==> src/rtl/cpu_defs_pkg.sv <==
// Shared CPU datapath definitions: register-file geometry and the write
// request record used between the writeback arbiter and its external queue.
package cpu_defs_pkg;

  localparam int REG_ADDR_W              = 4;
  localparam int DATA_W                  = 32;
  localparam int RF_STARVE_LIMIT_DEFAULT = 8;

  typedef struct packed {
    logic                  valid;
    logic [REG_ADDR_W-1:0] addr;
    logic [DATA_W-1:0]     data;
  } rf_wr_t;

endpackage

==> src/rtl/rf_ext_fifo.sv <==
// Circular queue of pending external register writes. Each slot carries its
// own valid bit so stale entries can be cancelled in place by address match.
module rf_ext_fifo
  import cpu_defs_pkg::*;
#(
  parameter int DEPTH = 4
) (
  input  logic                      clk,
  input  logic                      rst_n,
  input  logic                      push,
  input  rf_wr_t                    push_ent,
  input  logic                      pop,
  input  logic                      cancel_en,
  input  logic [REG_ADDR_W-1:0]     cancel_addr,
  output rf_wr_t                    head,
  output logic                      any_valid,
  output logic                      cancel_hit,
  output logic [$clog2(DEPTH):0]    count
);

  localparam int PTR_W = $clog2(DEPTH);
  localparam int CNT_W = PTR_W + 1;

  logic [PTR_W-1:0]      rd_ptr;
  logic [PTR_W-1:0]      wr_ptr;
  logic [DEPTH-1:0]      vld;
  logic [DEPTH-1:0]      vld_nxt;
  logic [DEPTH-1:0]      hit;
  logic [REG_ADDR_W-1:0] addr_q [DEPTH];
  logic [DATA_W-1:0]     data_q [DEPTH];

  // Cancellation only sees registered slots, so a same-cycle push survives.
  always_comb begin
    hit = '0;
    for (int i = 0; i < DEPTH; i++) begin
      hit[i] = cancel_en && vld[i] && (addr_q[i] == cancel_addr);
    end
    vld_nxt = vld & ~hit;
    if (pop)  vld_nxt[rd_ptr] = 1'b0;
    if (push) vld_nxt[wr_ptr] = 1'b1;
  end

  assign cancel_hit = |hit;
  assign any_valid  = |vld;
  assign head.valid = vld[rd_ptr];
  assign head.addr  = addr_q[rd_ptr];
  assign head.data  = data_q[rd_ptr];

  always_ff @(posedge clk or negedge rst_n) begin
    if (!rst_n) begin
      rd_ptr <= '0;
      wr_ptr <= '0;
      vld    <= '0;
      count  <= '0;
    end else begin
      vld <= vld_nxt;
      if (push) wr_ptr <= wr_ptr + 1'b1;
      if (pop)  rd_ptr <= rd_ptr + 1'b1;
      case ({push, pop})
        2'b10:   count <= count + CNT_W'(1);
        2'b01:   count <= count - CNT_W'(1);
        default: count <= count;
      endcase
    end
  end

  always_ff @(posedge clk) begin
    if (push) begin
      addr_q[wr_ptr] <= push_ent.addr;
      data_q[wr_ptr] <= push_ent.data;
    end
  end

endmodule

==> src/rtl/rf_wport_arbiter.sv <==
// Register-file write-port arbiter: writeback has absolute priority, queued
// external writes fill idle slots, with starvation stall and drained-halt status.
module rf_wport_arbiter
  import cpu_defs_pkg::*;
#(
  parameter int DEPTH        = 4,
  parameter int STARVE_LIMIT = RF_STARVE_LIMIT_DEFAULT
) (
  input  logic                      clk,
  input  logic                      rst_n,
  input  logic                      wb_we,
  input  logic [REG_ADDR_W-1:0]     wb_waddr,
  input  logic [DATA_W-1:0]         wb_wdata,
  input  logic                      wb_halted,
  input  logic                      ext_valid,
  output logic                      ext_ready,
  input  logic [REG_ADDR_W-1:0]     ext_waddr,
  input  logic [DATA_W-1:0]         ext_wdata,
  output logic                      rf_we,
  output logic [REG_ADDR_W-1:0]     rf_waddr,
  output logic [DATA_W-1:0]         rf_wdata,
  output logic                      stall_req,
  output logic                      ext_dropped,
  output logic [$clog2(DEPTH):0]    fifo_count,
  output logic                      halted
);

  localparam int CNT_W = $clog2(DEPTH) + 1;
  localparam int SC_W  = $clog2(STARVE_LIMIT + 1);

  rf_wr_t          push_ent;
  rf_wr_t          head;
  logic            push;
  logic            pop;
  logic            present;
  logic            head_write;
  logic            blocked;
  logic            any_valid;
  logic            cancel_hit;
  logic            halt_seen;
  logic            stall_set;
  logic [SC_W-1:0] starve_cnt;

  assign ext_ready = (fifo_count < CNT_W'(DEPTH));
  assign push      = ext_valid && ext_ready;
  assign push_ent  = '{valid: 1'b1, addr: ext_waddr, data: ext_wdata};

  assign present    = (fifo_count != '0);
  assign head_write = !wb_we && present && head.valid;
  assign blocked    = wb_we && present && head.valid;
  // Cancelled heads are retired silently even while WB owns the port.
  assign pop        = present && (!head.valid || head_write);

  rf_ext_fifo #(.DEPTH(DEPTH)) u_fifo (
    .clk         (clk),
    .rst_n       (rst_n),
    .push        (push),
    .push_ent    (push_ent),
    .pop         (pop),
    .cancel_en   (wb_we),
    .cancel_addr (wb_waddr),
    .head        (head),
    .any_valid   (any_valid),
    .cancel_hit  (cancel_hit),
    .count       (fifo_count)
  );

  always_comb begin
    rf_we    = 1'b0;
    rf_waddr = wb_waddr;
    rf_wdata = '0;
    if (wb_we) begin
      rf_we    = 1'b1;
      rf_wdata = wb_wdata;
    end else if (head_write) begin
      rf_we    = 1'b1;
      rf_waddr = head.addr;
      rf_wdata = head.data;
    end
    rf_we = rf_we && rst_n;
  end

  // Registered stall: arm one cycle early so it is visible on blocked cycle STARVE_LIMIT.
  assign stall_set = blocked && ((int'(starve_cnt) + 1) >= (STARVE_LIMIT - 1));

  always_ff @(posedge clk or negedge rst_n) begin
    if (!rst_n) begin
      starve_cnt  <= '0;
      stall_req   <= 1'b0;
      ext_dropped <= 1'b0;
      halt_seen   <= 1'b0;
    end else begin
      ext_dropped <= cancel_hit;
      if (wb_halted) halt_seen <= 1'b1;
      if (head_write || !any_valid) begin
        starve_cnt <= '0;
        stall_req  <= 1'b0;
      end else if (blocked) begin
        if (starve_cnt != SC_W'(STARVE_LIMIT)) starve_cnt <= starve_cnt + 1'b1;
        if (stall_set) stall_req <= 1'b1;
      end
    end
  end

  assign halted = halt_seen && !present && !ext_valid;

endmodule

==> config.mk <==
export PLATFORM = asap7
export DESIGN_NAME = rf_wport_arbiter
export DESIGN_NICKNAME = d
export VERILOG_FILES = /design/src/rtl/cpu_defs_pkg.sv /design/src/rtl/rf_ext_fifo.sv /design/src/rtl/rf_wport_arbiter.sv
export SDC_FILE = /design/constraint.sdc
export NUM_CORES = 1
export LEC_CHECK = 0
export ABC_AREA = 1
export BUFFER_PORTS_ARGS = -buffer_cell BUFx2_ASAP7_75t_R
export CAP_MARGIN = 25
export CORE_MARGIN = 1
export CORE_UTILIZATION = 40
export CORNER = TC
export DETAILED_ROUTE_END_ITERATION = 7
export GPL_ROUTABILITY_DRIVEN = 1
export GPL_TIMING_DRIVEN = 0
export PLACE_DENSITY = 0.7
export SLEW_MARGIN = 40
export SYNTH_ARGS = -nofsm -noshare
export SYNTH_HDL_FRONTEND = slang
export SYNTH_SLANG_ARGS = --single-unit
==> constraint.sdc <==
# times in ps, capacitances in fF
create_clock -name clk -period 384 [get_ports clk]
set_input_delay 96 -clock clk [delete_from_list [all_inputs] [get_ports clk]]
set_output_delay 96 -clock clk [all_outputs]
set_load 5 [all_outputs]
==> summary.md, run 1 <==
| Metric | Value |
|---|---|
| Startpoint Class | `flip-flop` |
| Most common cell after layout, fill and taps aside | `INVx1` |
| CTS tree | `built` |
| Simple-Gate Fraction of Synth Area | `18.4%` |
| Failing checks | `negative setup slack` |
| Core footprint | `300 um^2` |
| Worst VDD drop | `between 5 and 6 mV` |
| Final Hold Vio Count | `0` |
| Placement Cell Area | `134 um^2` |
| Via count | `~8600` |
| Clock Pin Slew Worst Setup and Hold Paths | `between 20 and 25 ps` |
| IO Port Bufs | `119` |
| Slowest cell delay on critical path | `61 ps` |
| Cts bufs inserted | `17` |
| # nets final | `between 1000 and 1500` |
| Sequential area share after synthesis | `between 40% and 50%` |
| Avg WL per Cell | `2.07 um` |
| Post-route ant nets | `0` |
| Finish-stage setup viols | `37` |
| Fillers | `1547` |
| Overflow after GRT | `0` |
| Number of max-cap violations | `0` |
| Wirelength, routed | `2680 um` |
| Final GP Congestion | `0.545` |
| Compound-Gate Fraction of Synth Area | `27.1%` |
| Pleak | `111 nW` |
| Boundary pin count | `121` |
| Status | `finished with violations` |
| Crit-path max FO | `10` |
| Slowest cell on the critical path | `DFFASRHQNx1` |
| Seq cells post-synth | `162` |
| Area grow syn2layout | `18.1%` |
| Most used DFF post-synth | `DFFHQNx1` |
| Most frequent cells in the layout | `202 x INVx1, 160 x NOR2x1, 148 x AO21x1` |
| Initial Util | `40.4%` |
| CTS H-Tree Depth | `4` |
| Final std cells w/o fill | `1294` |
| Fraction of synthesized cell area in xor and xnor cells | `2.65%` |
| Multi-input gate area | `58.6 um^2` |
| Dpl cells | `1242` |
| GRT Resource Usage Total | `8.69%` |
| M3 wire length | `1300 um` |
| Clock Sinks | `roughly 160` |
| M2 Routed Length | `1090 um` |
| Vias in the first global route | `8196` |
| Crit path arrival time | `353 ps` |
| Clk Latency, worst-skew pair | `around 86 ps` |
| Final WS setup | `-65.3 ps` |
| Async SR Flop Fraction | `11.1%` |
| M4 WL post-DR | `approximately 190 um` |
| Post-detailed-route via-to-cell ratio | `6.66` |
| Max Slew Vio Count | `0` |
| Crit-path cells | `BUFx6f > BUFx6f > NOR2x2 > OAI21x1 > AO21x2 > NOR2x2 > INVx5 > BUFx12f > OAI21x1 > BUFx3` |
| Synthesized area | `121 um^2` |
| Fin crit period | `449 ps` |
| Power density cells | `~21000 nW/um^2` |
| Dpl hpwl | `1910 um` |
| Die Ht | `19.4 um` |
| First-pass GRT wire length | `4170 um` |
| CP delay by family, top | `buffers and inverters` |
| Share of layout cells above drive strength 1 | `23.2%` |
| Worst Skew | `~7.3 ps` |
| Synth warnings | `1` |
| Row cnt | `64` |
| Clock Tree Root | `BUFx4` |
| ANT cells | `0` |
| Largest family of logic cells by synthesized area | `compound AO/OA/AOI/OAI gates` |
| Setup TNS | `-2284 ps` |
| CTS max path bufs | `2` |
| DIE WIDTH | `between 15 and 20 um` |
| Adder-Cell Fraction of Synth Area | `0%` |
| Actual slew at the worst max-slew pin | `83.6 ps` |
| FF+latch area | `48.8 um^2` |
| Final Util | `47.7%` |
| Die ar. | `376 um^2` |
| Power after layout | `3.01 mW` |
| Period utilisation layout | `117%` |
| DR iter-0 viols | `88` |
| HP Class | `input pin to asynchronous set/reset pin` |
| Relative slew slack | `73.9%` |
| Synth Instances | `978` |
| RSZ-0062 raised after global routing | `true` |
| # DRC | `0` |
| Highest clock rate | `2230 MHz` |
| Largest net degree at the start of global routing | `20` |
| WS Path Type | `flip-flop to output pin` |
| Drt pass-1 iters | `4` |
| Library cells used by synthesis | `33` |
| Worst Path Required | `288 ps` |
| Cell area after layout | `143 um^2` |
| Worst path bufs/invs | `5` |
| Crit path capture type | `output pin` |
| Avg Cell Area, Syn | `0.124 um^2` |
cell families after synthesis:
family | count (synthesis)
simple gates | 247
buf+inv | 262
other cells | 1
xor+xnor | 20
flops | 162
compound gates | 286
metal layers:
layer	track usage (%)	share of wire (%)
M7	0	0
M6	0	0
M5	2.66	3.8
M4	2.39	7.0
M3	17.5	48
M2	19.7	41
worst paths after layout:
kind,from,cells after the start,slack (ps),end
setup / recovery,u_fifo.rd_ptr[0],10,-65,rf_wdata[8]
hold / removal,rst_n,1,18,u_fifo.count[1]
setup reg to reg,u_fifo.count[2],8,57,u_fifo.addr_q[0][0]
hold reg to reg,halt_seen,1,59,halt_seen
max in group asynchronous,rst_n,1,336,u_fifo.vld[2]
min in group clk,wb_halted,3,24,halt_seen
flip-flops by register name, indices dropped and copies added (netlist names):
name and cells:
u_fifo.count 3, u_fifo.addr_q 16, halt_seen 1, u_fifo.wr_ptr 2, stall_req 1, u_fifo.rd_ptr 2
u_fifo.data_q 128, u_fifo.vld 4, starve_cnt 4, ext_dropped 1
synth_stat cells, drive strengths merged (2+ instances only):
master | instances | area (um^2)
AND2 | 5 | 0.496
AND3 | 6 | 0.525
AO21 | 149 | 13.0
AO22 | 36 | 4.72
AOI21 | 13 | 1.52
AOI221 | 36 | 7.35
BUF | 54 | 4.68
DFFASRHQN | 18 | 6.82
DFFHQN | 144 | 42.0
INV | 208 | 9.26
NAND2 | 53 | 4.64
NAND3 | 2 | 0.321
NOR2 | 169 | 15.0
NOR3 | 3 | 0.481
OA21 | 3 | 0.306
OAI21 | 46 | 5.37
OAI22 | 2 | 0.292
OR3 | 3 | 0.262
OR4 | 4 | 0.408
XNOR2 | 9 | 1.44
XOR2 | 11 | 1.76
repair_timing:
action	CTS	global route
setup endpoints to repair	38	38
pin swaps	4	5
gates resized for setup	53	12
setup buffers	10	11
hold buffers	0	0
per-stage QoR:
step | hold slack [ps] | setup slack, ps
2_1_floorplan | 56.1 | -8.09
3_3_place_gp | 58.6 | -29.2
3_5_place_dp | 59.1 | -29.7
4_1_cts | 19.0 | -67.8
5_1_grt | 14.7 | -82.3
6_report | 17.7 | -65.3
report_power, final:
group          internal [mW]  switching [mW]
Clock                  0.230           0.213
Combinational          0.642           0.842
Sequential             0.941           0.139
Total                   1.81            1.19
layout make-up:
class	count	area share, %
clock buffer	19	2.74
clock inverter	12	1.11
buffer	54	3.35
tap	128	2.61
tie	18	0.551
sequential	162	34.2
timing repair buffer	140	7.95
inverter	208	6.55
multi-input combinational	553	41.0
Note: power is estimated with default switching activity, not from simulation.
==> inputs of run 2 (changes only) <==
Settings changed: CORE_UTILIZATION 40 to 30, PLACE_DENSITY 0.7 to 0.59, SYNTH_HIERARCHICAL from default to 1, SYNTH_MINIMUM_KEEP_SIZE from default to 0.
==> summary.md, run 2 <==
| Metric | Value |
|---|---|
| Async SR Flop Fraction | `11.1% (unchanged)` |
| Core footprint | `400 um^2 (+34%)` |
| Row cnt | `74 (+16%)` |
| Worst path bufs/invs | `4 (-1)` |
| Crit-path max FO | `5 (-5)` |
| Share of layout cells above drive strength 1 | `30.8% (+7.7 points)` |
| Hold Buf Count CTS | `0 (unchanged)` |
| Sequential area share after synthesis | `40.3% (about the same)` |
| Overflow after GRT | `0 (unchanged)` |
| Power density cells | `22700 nW/um^2 (+7.7%)` |
| Final WS setup | `-112 ps (-46.6 ps)` |
| Final Hold Vio Count | `0 (unchanged)` |
| Vias in the first global route | `7940 (-3.1%)` |
| M2 Routed Length | `1250 um (+14%)` |
| Most frequent cell after synthesis | `NOR2x1` |
| CTS max path bufs | `2 (unchanged)` |
| Avg Cell Area, Syn | `0.127 um^2 (+2.6%)` |
| WS Path Type | `flip-flop to output pin` |
| Post-route ant nets | `0 (unchanged)` |
| Largest net degree at the start of global routing | `20 (unchanged)` |
| Clock Pin Slew Worst Setup and Hold Paths | `16 ps (-5 ps)` |
| Crit-path cells | `BUFx3 > NOR2x2 > AO22x2 > AO21x2 > INVx4 > NOR2x2 > INVx3 > NOR2x2 > AND2x2 > AO21x2 > BUFx6f` |
| Synth top cells by count | `205 x NOR2x1, 161 x AO21x1, 144 x DFFHQNx1` |
| Clk Latency, worst-skew pair | `86 ps (about the same)` |
| Actual slew at the worst max-slew pin | `86.3 ps (+2.69 ps)` |
| Worst Path Required | `288 ps (about the same)` |
| Clock Sinks | `162 (unchanged)` |
| Final Util | `35.8% (-12 points)` |
| Crit path arrival time | `400 ps (+47 ps)` |
| Period utilisation layout | `129% (+12 points)` |
| Slowest cell on the critical path | `DFFASRHQNx1` |
| Worst VDD drop | `5.75 mV (+2.3%)` |
| Placement Cell Area | `135 um^2 (+0.60%)` |
| Top reg by flops | `u_fifo/data_q` |
| Hold WS | `18.9 ps (+1.24 ps)` |
| Startpoint Class | `flip-flop` |
| Library cells used by synthesis | `33 (unchanged)` |
| DIE WIDTH | `22.1 um (+14%)` |
| Final GP Congestion | `0.547 (+0.31%)` |
| Cell area after layout | `143 um^2 (+0.25%)` |
| Initial Util | `30.3% (-10 points)` |
| M3 wire length | `1380 um (+6.2%)` |
| Finish-stage setup viols | `37 (unchanged)` |
| RSZ-0062 raised after global routing | `true` |
| Crit path capture type | `output pin` |
| CTS H-Tree Depth | `4 (unchanged)` |
| Power after layout | `3.25 mW (+8.0%)` |
| IO Port Bufs | `120 (+0.84%)` |
| Top cell type's share of synthesized area | `34.7% (about the same)` |
| GRT Resource Usage Total | `7.34% (-1.3 points)` |
| Synthesized area | `121 um^2 (about the same)` |
| Fin crit period | `496 ps (+46.6 ps)` |
| Wirelength, routed | `2930 um (+9.3%)` |
| Synth warnings | `33 (+32)` |
| Die Ht | `22.1 um (+14%)` |
| Most used DFF post-synth | `DFFHQNx1` |
| # nets final | `1202 (-2.4%)` |
| Drt pass-1 iters | `4 (unchanged)` |
| # DRC | `0 (unchanged)` |
| Relative slew slack | `73.0% (-0.84 points)` |
| Avg WL per Cell | `2.28 um (+10%)` |
| Pleak | `122 nW (+9.8%)` |
| Most common cell after layout, fill and taps aside | `NOR2x1` |
| Worst Skew | `5.98 ps (-1.28 ps)` |
| Max reg flops | `128 (unchanged)` |
| Failing checks | `negative setup slack` |
| Cts bufs inserted | `17 (unchanged)` |
| Yosys top cell by area | `DFFHQNx1` |
| Slowest cell delay on critical path | `76 ps (+16 ps)` |
| Synth Instances | `954 (-2.5%)` |
| Post-detailed-route via-to-cell ratio | `6.58 (-1.1%)` |
| HP Class | `input pin to asynchronous set/reset pin` |
| Highest clock rate | `2020 MHz (-9.4%)` |
| Die ar. | `488 um^2 (+30%)` |
| Clock Tree Root | `BUFx4` |
| Cell repeated most along the worst path | `NOR2x2` |
| Boundary pin count | `121 (unchanged)` |
| Dpl hpwl | `2070 um (+8.3%)` |
| Seq cells post-synth | `162 (unchanged)` |
| DR iter-0 viols | `161 (+83%)` |
| Top Registers | `u_fifo/data_q x128, u_fifo/addr_q x16` |
| Synth top area cells | `DFFHQNx1 35%, NOR2x1 15%, AO21x1 12%` |
| Dpl cells | `1238 (-0.32%)` |
| Max Slew Vio Count | `0 (unchanged)` |
| CP delay by family, top | `compound AO/OA/AOI/OAI gates` |
| Final std cells w/o fill | `1284 (-0.77%)` |
| Number of max-cap violations | `0 (unchanged)` |
| First-pass GRT wire length | `4360 um (+4.6%)` |
| M4 WL post-DR | `207 um (+9.5%)` |
| Status | `finished with violations` |
| ANT cells | `0 (unchanged)` |
| Via count | `8454 (-1.9%)` |
| Area grow syn2layout | `18.3%` |
| Most frequent cells in the layout | `203 x NOR2x1, 156 x AO21x1, 144 x DFFHQNx1` |
| CTS tree | `built` |
## run 2: repair_timing
action,in CTS,in global routing
cloned,1,0
pin swaps,12,1
endpoints found under the setup margin,38,39
resized for setup,42,8
setup buffers,9,6
## run 2: cells by family after synthesis
group	Yosys count	share of synthesized area, %
compound gates	317	26.3
xor+xnor	21	2.78
other cells	2	0.0722
buf+inv	205	11.9
flops	162	40.3
simple gates	247	18.7
## run 2: area by class of cell
| type | instances | area [um^2] |
|---|---|---|
| buffer | 62 | 8.43 |
| clock buffer | 25 | 5.26 |
| clock inverter | 5 | 0.394 |
| fill | 1950 | 257 |
| inverter | 143 | 6.43 |
| multi-input combinational | 585 | 58.0 |
| sequential | 162 | 48.8 |
| tap | 148 | 4.32 |
| tie | 18 | 0.787 |
| timing repair buffer | 136 | 10.8 |
## run 2: final timing paths
kind,end,slack [ps],depth (start not counted),from
min in group clk,halt_seen,34,2,wb_halted
min reg2reg,stall_req,58,1,stall_req
max,rf_waddr[2],-112,11,u_fifo/rd_ptr[1]
max reg2reg,u_fifo/count[2],15,10,u_fifo/rd_ptr[1]
max in group asynchronous,u_fifo/vld[1],335,1,rst_n
min,starve_cnt[3],19,1,rst_n
## run 2: metal layers
layer / share of wire [%] / up-vias / GRT usage (%)
M1: - / 3425 / -
M2: 42 / 4566 / 17.4
M3: 47 / 372 / 14.4
M4: 7.1 / 91 / 2.00
M5: 3.4 / 0 / 2.01
M6: 0 / 0 / 0
M7: 0 / - / 0
## run 2: stage by stage
step | worst slack (ps) | setup TNS, ps
detailed placement | -61.1 | -1742
finish | -112 | -3806
CTS | -121 | -4144
floorplan | -0.213 | -0.849
global placement | -59.6 | -1676
global route | -128 | -4383
## run 2: power breakdown
| part | total, mW | leakage [nW] | internal [mW] | switching (mW) |
|---|---|---|---|---|
| combinational | 1.61 | 77.1 | 0.838 | 0.769 |
| sequential | 1.16 | 36.1 | 0.959 | 0.199 |
| clock | 0.482 | 8.33 | 0.290 | 0.192 |
==> inputs of run 3 (changes only) <==
Settings changed: SYNTH_HIERARCHICAL 1 to default, SYNTH_MINIMUM_KEEP_SIZE 0 to default.
Clock period 384 ps to 490 ps, I/O delays scaled along.
==> summary.md, run 3 (synthesis results as in run 1) <==
| Metric | Value |
|---|---|
| NetSw | `0.939 mW (-19%)` |
| Boundary pin count | `121 (unchanged)` |
| Clock Tree Root | `BUFx4` |
| R2R Setup Slk | `167 ps (+152 ps)` |
| Worst Skew | `6.58 ps (+0.600 ps)` |
| Final Hold Vio Count | `0 (unchanged)` |
| Clock Pin Slew Worst Setup and Hold Paths | `19 ps (+4 ps)` |
| Worst VDD drop | `3.92 mV (-32%)` |
| Final Util | `36.3% (+0.50 points)` |
| Wirelength, routed | `2870 um (-2.3%)` |
| Number of max-cap violations | `0 (unchanged)` |
| Clock Sinks | `162 (unchanged)` |
| Post-detailed-route via-to-cell ratio | `6.56 (-0.36%)` |
| Switch share | `38.8% (+3.1 points)` |
| Power density cells | `16600 nW/um^2 (-27%)` |
| Drt pass-1 iters | `4 (unchanged)` |
| Crit-path max FO | `7 (+2)` |
| # DRC | `0 (unchanged)` |
| Fillers | `1968 (+0.92%)` |
| HP Class | `input pin to asynchronous set/reset pin` |
| M2 Routed Length | `1260 um (+0.72%)` |
| RSZ-0062 raised after global routing | `true` |
| Via count | `8640 (+2.2%)` |
| Post-route ant nets | `0 (unchanged)` |
| Comb power frac | `48.6% (-0.9 points)` |
| Internal power | `1.48 mW (-29%)` |
| Crit path capture type | `output pin` |
| Die ar. | `488 um^2 (about the same)` |
| WS Path Type | `flip-flop to output pin` |
| # nets final | `1233 (+2.6%)` |
| CTS H-Tree Depth | `4 (unchanged)` |
| M4 WL post-DR | `197 um (-4.8%)` |
| CTS max path bufs | `2 (unchanged)` |
| Dpl cells | `1262 (+1.9%)` |
| Area grow syn2layout | `20.0%` |
| ANT cells | `0 (unchanged)` |
| Pleak | `114 nW (-6.3%)` |
| Top Registers | `u_fifo.data_q x128, u_fifo.addr_q x16` |
| Actual slew at the worst max-slew pin | `90.1 ps (+3.83 ps)` |
| Dpl hpwl | `2060 um (-0.56%)` |
| GRT Resource Usage Total | `7.10% (-0.25 points)` |
| Cts bufs inserted | `17 (unchanged)` |
| IO Port Bufs | `119 (-0.83%)` |
| Most frequent cells in the layout | `203 x INVx1, 160 x NOR2x1, 148 x AO21x1` |
| Status | `completed` |
| Startpoint Class | `flip-flop` |
| Vias in the first global route | `7999 (+0.74%)` |
| Largest net degree at the start of global routing | `20 (unchanged)` |
| Max Slew Vio Count | `0 (unchanged)` |
| Core footprint | `400 um^2 (unchanged)` |
| Final std cells w/o fill | `1317 (+2.6%)` |
| Max reg flops | `128 (unchanged)` |
| Clk Latency, worst-skew pair | `87 ps (about the same)` |
| Relative slew slack | `71.8% (-1.2 points)` |
| Share of layout cells above drive strength 1 | `23.3% (-7.5 points)` |
| Row cnt | `74 (unchanged)` |
| Clock power share | `16.5% (+1.6 points)` |
| Most common cell after layout, fill and taps aside | `INVx1` |
| Seq pwr share | `34.9% (-0.8 points)` |
| Avg WL per Cell | `2.18 um (-4.7%)` |
| Die Ht | `22.1 um (about the same)` |
| Power after layout | `2.42 mW (-26%)` |
| Initial Util | `30.2% (about the same)` |
| Setup TNS | `0 ps (+3806 ps)` |
| Overflow after GRT | `0 (unchanged)` |
| M3 wire length | `1310 um (-5.4%)` |
| Highest clock rate | `2060 MHz` |
| CTS tree | `built` |
| DIE WIDTH | `22.1 um (about the same)` |
| Highest metal used | `M5` |
| Top reg by flops | `u_fifo.data_q` |
| Hold Buf Count CTS | `0 (unchanged)` |
| First-pass GRT wire length | `4270 um (-2.2%)` |
| Final GP Congestion | `0.546 (-0.22%)` |
| Fin crit period | `between 400 and 500 ps` |
| Worst Path Required | `368 ps (+80 ps)` |
| Crit path arrival time | `364 ps (-36 ps)` |
| Finish-stage setup viols | `0 (-100%)` |
| Period utilisation layout | `99.3%` |
| DR iter-0 viols | `84 (-48%)` |
[run 3: cell count changes in the layout (fill, tap and decap cells not counted), moves of 11 or more]
cell,previous run,this run
AO21x2,71,1
INVx1,135,203
NOR2x1,203,160
NAND2x1,12,53
OAI21x1,9,46
AOI221x1,0,36
AO32x1,32,0
BUFx3,45,59
BUFx12f,16,5
[run 3: stage by stage]
stage / setup slack (ps) / area [um^2] / hold WS, ps
global placement: 21.8 / 135 / 58.7
global route: -14.0 / 145 / 40.9
detailed placement: 23.0 / 135 / 59.6
floorplan: 61.6 / 122 / 56.1
CTS: -0.455 / 143 / 43.5
finish: 3.45 / 145 / 44.1
[run 3: layout make-up]
| type | instances | area [um^2] | area share (%) |
|---|---|---|---|
| Inverter | 208 | 9.30 | 6.40 |
| Clock inverter | 8 | 1.52 | 1.04 |
| Sequential cell | 162 | 48.8 | 33.6 |
| Tie cell | 18 | 0.787 | 0.542 |
| Timing Repair Buffer | 142 | 11.9 | 8.19 |
| Clock buffer | 24 | 5.18 | 3.56 |
| Tap cell | 148 | 4.32 | 2.97 |
| Multi-Input combinational cell | 553 | 58.6 | 40.3 |
| Buffer | 54 | 4.90 | 3.37 |
[run 3: power by group through the flow]
stage               clock, mW  sequential (mW)  combinational, mW
CTS                     0.402            0.845               1.13
detailed placement          0            0.862               1.09
floorplan                   0            0.852              0.912
finish                  0.399            0.845               1.17
global route            0.413            0.856               1.24
global placement            0            0.861               1.09
[run 3: worst paths after layout]
path / start / end / depth (start not counted)
min: rst_n / u_fifo.count[2] / 1
min reg2reg: stall_req / stall_req / 1
max reg2reg: u_fifo.count[2] / u_fifo.addr_q[0][0] / 8
max in group asynchronous: rst_n / u_fifo.vld[3] / 1
min in group clk: wb_halted / halt_seen / 3
max: u_fifo.rd_ptr[0] / rf_wdata[22] / 10
[run 3: per-layer routing]
| metal | global-route usage (%) | up-vias |
|---|---|---|
| M5 | 2.21 | 0 |
| M1 | - | 3441 |
| M6 | 0 | 0 |
| M2 | 17.1 | 4732 |
| M4 | 1.91 | 75 |
| M3 | 13.5 | 392 |
| M7 | 0 | - |
[run 3: what timing repair did]
| action | in CTS | in global routing |
|---|---|---|
| gates resized for setup | 9 | 56 |
| setup buffers | 10 | 10 |
| setup endpoints to repair | 36 | 36 |
| pin swaps | 4 | 6 |
| cloned | 0 | 3 |
[run 3: critical path: stages, from the launching register on]
cell	delay, ps
DFFASRHQNx1	61
BUFx6f	27
INVx6	12
NOR2x2	10
OAI21x1	17
AO21x2	30
NOR2x2	19
INVx6	24
BUFx6f	28
OAI21x1	10
BUFx2	29
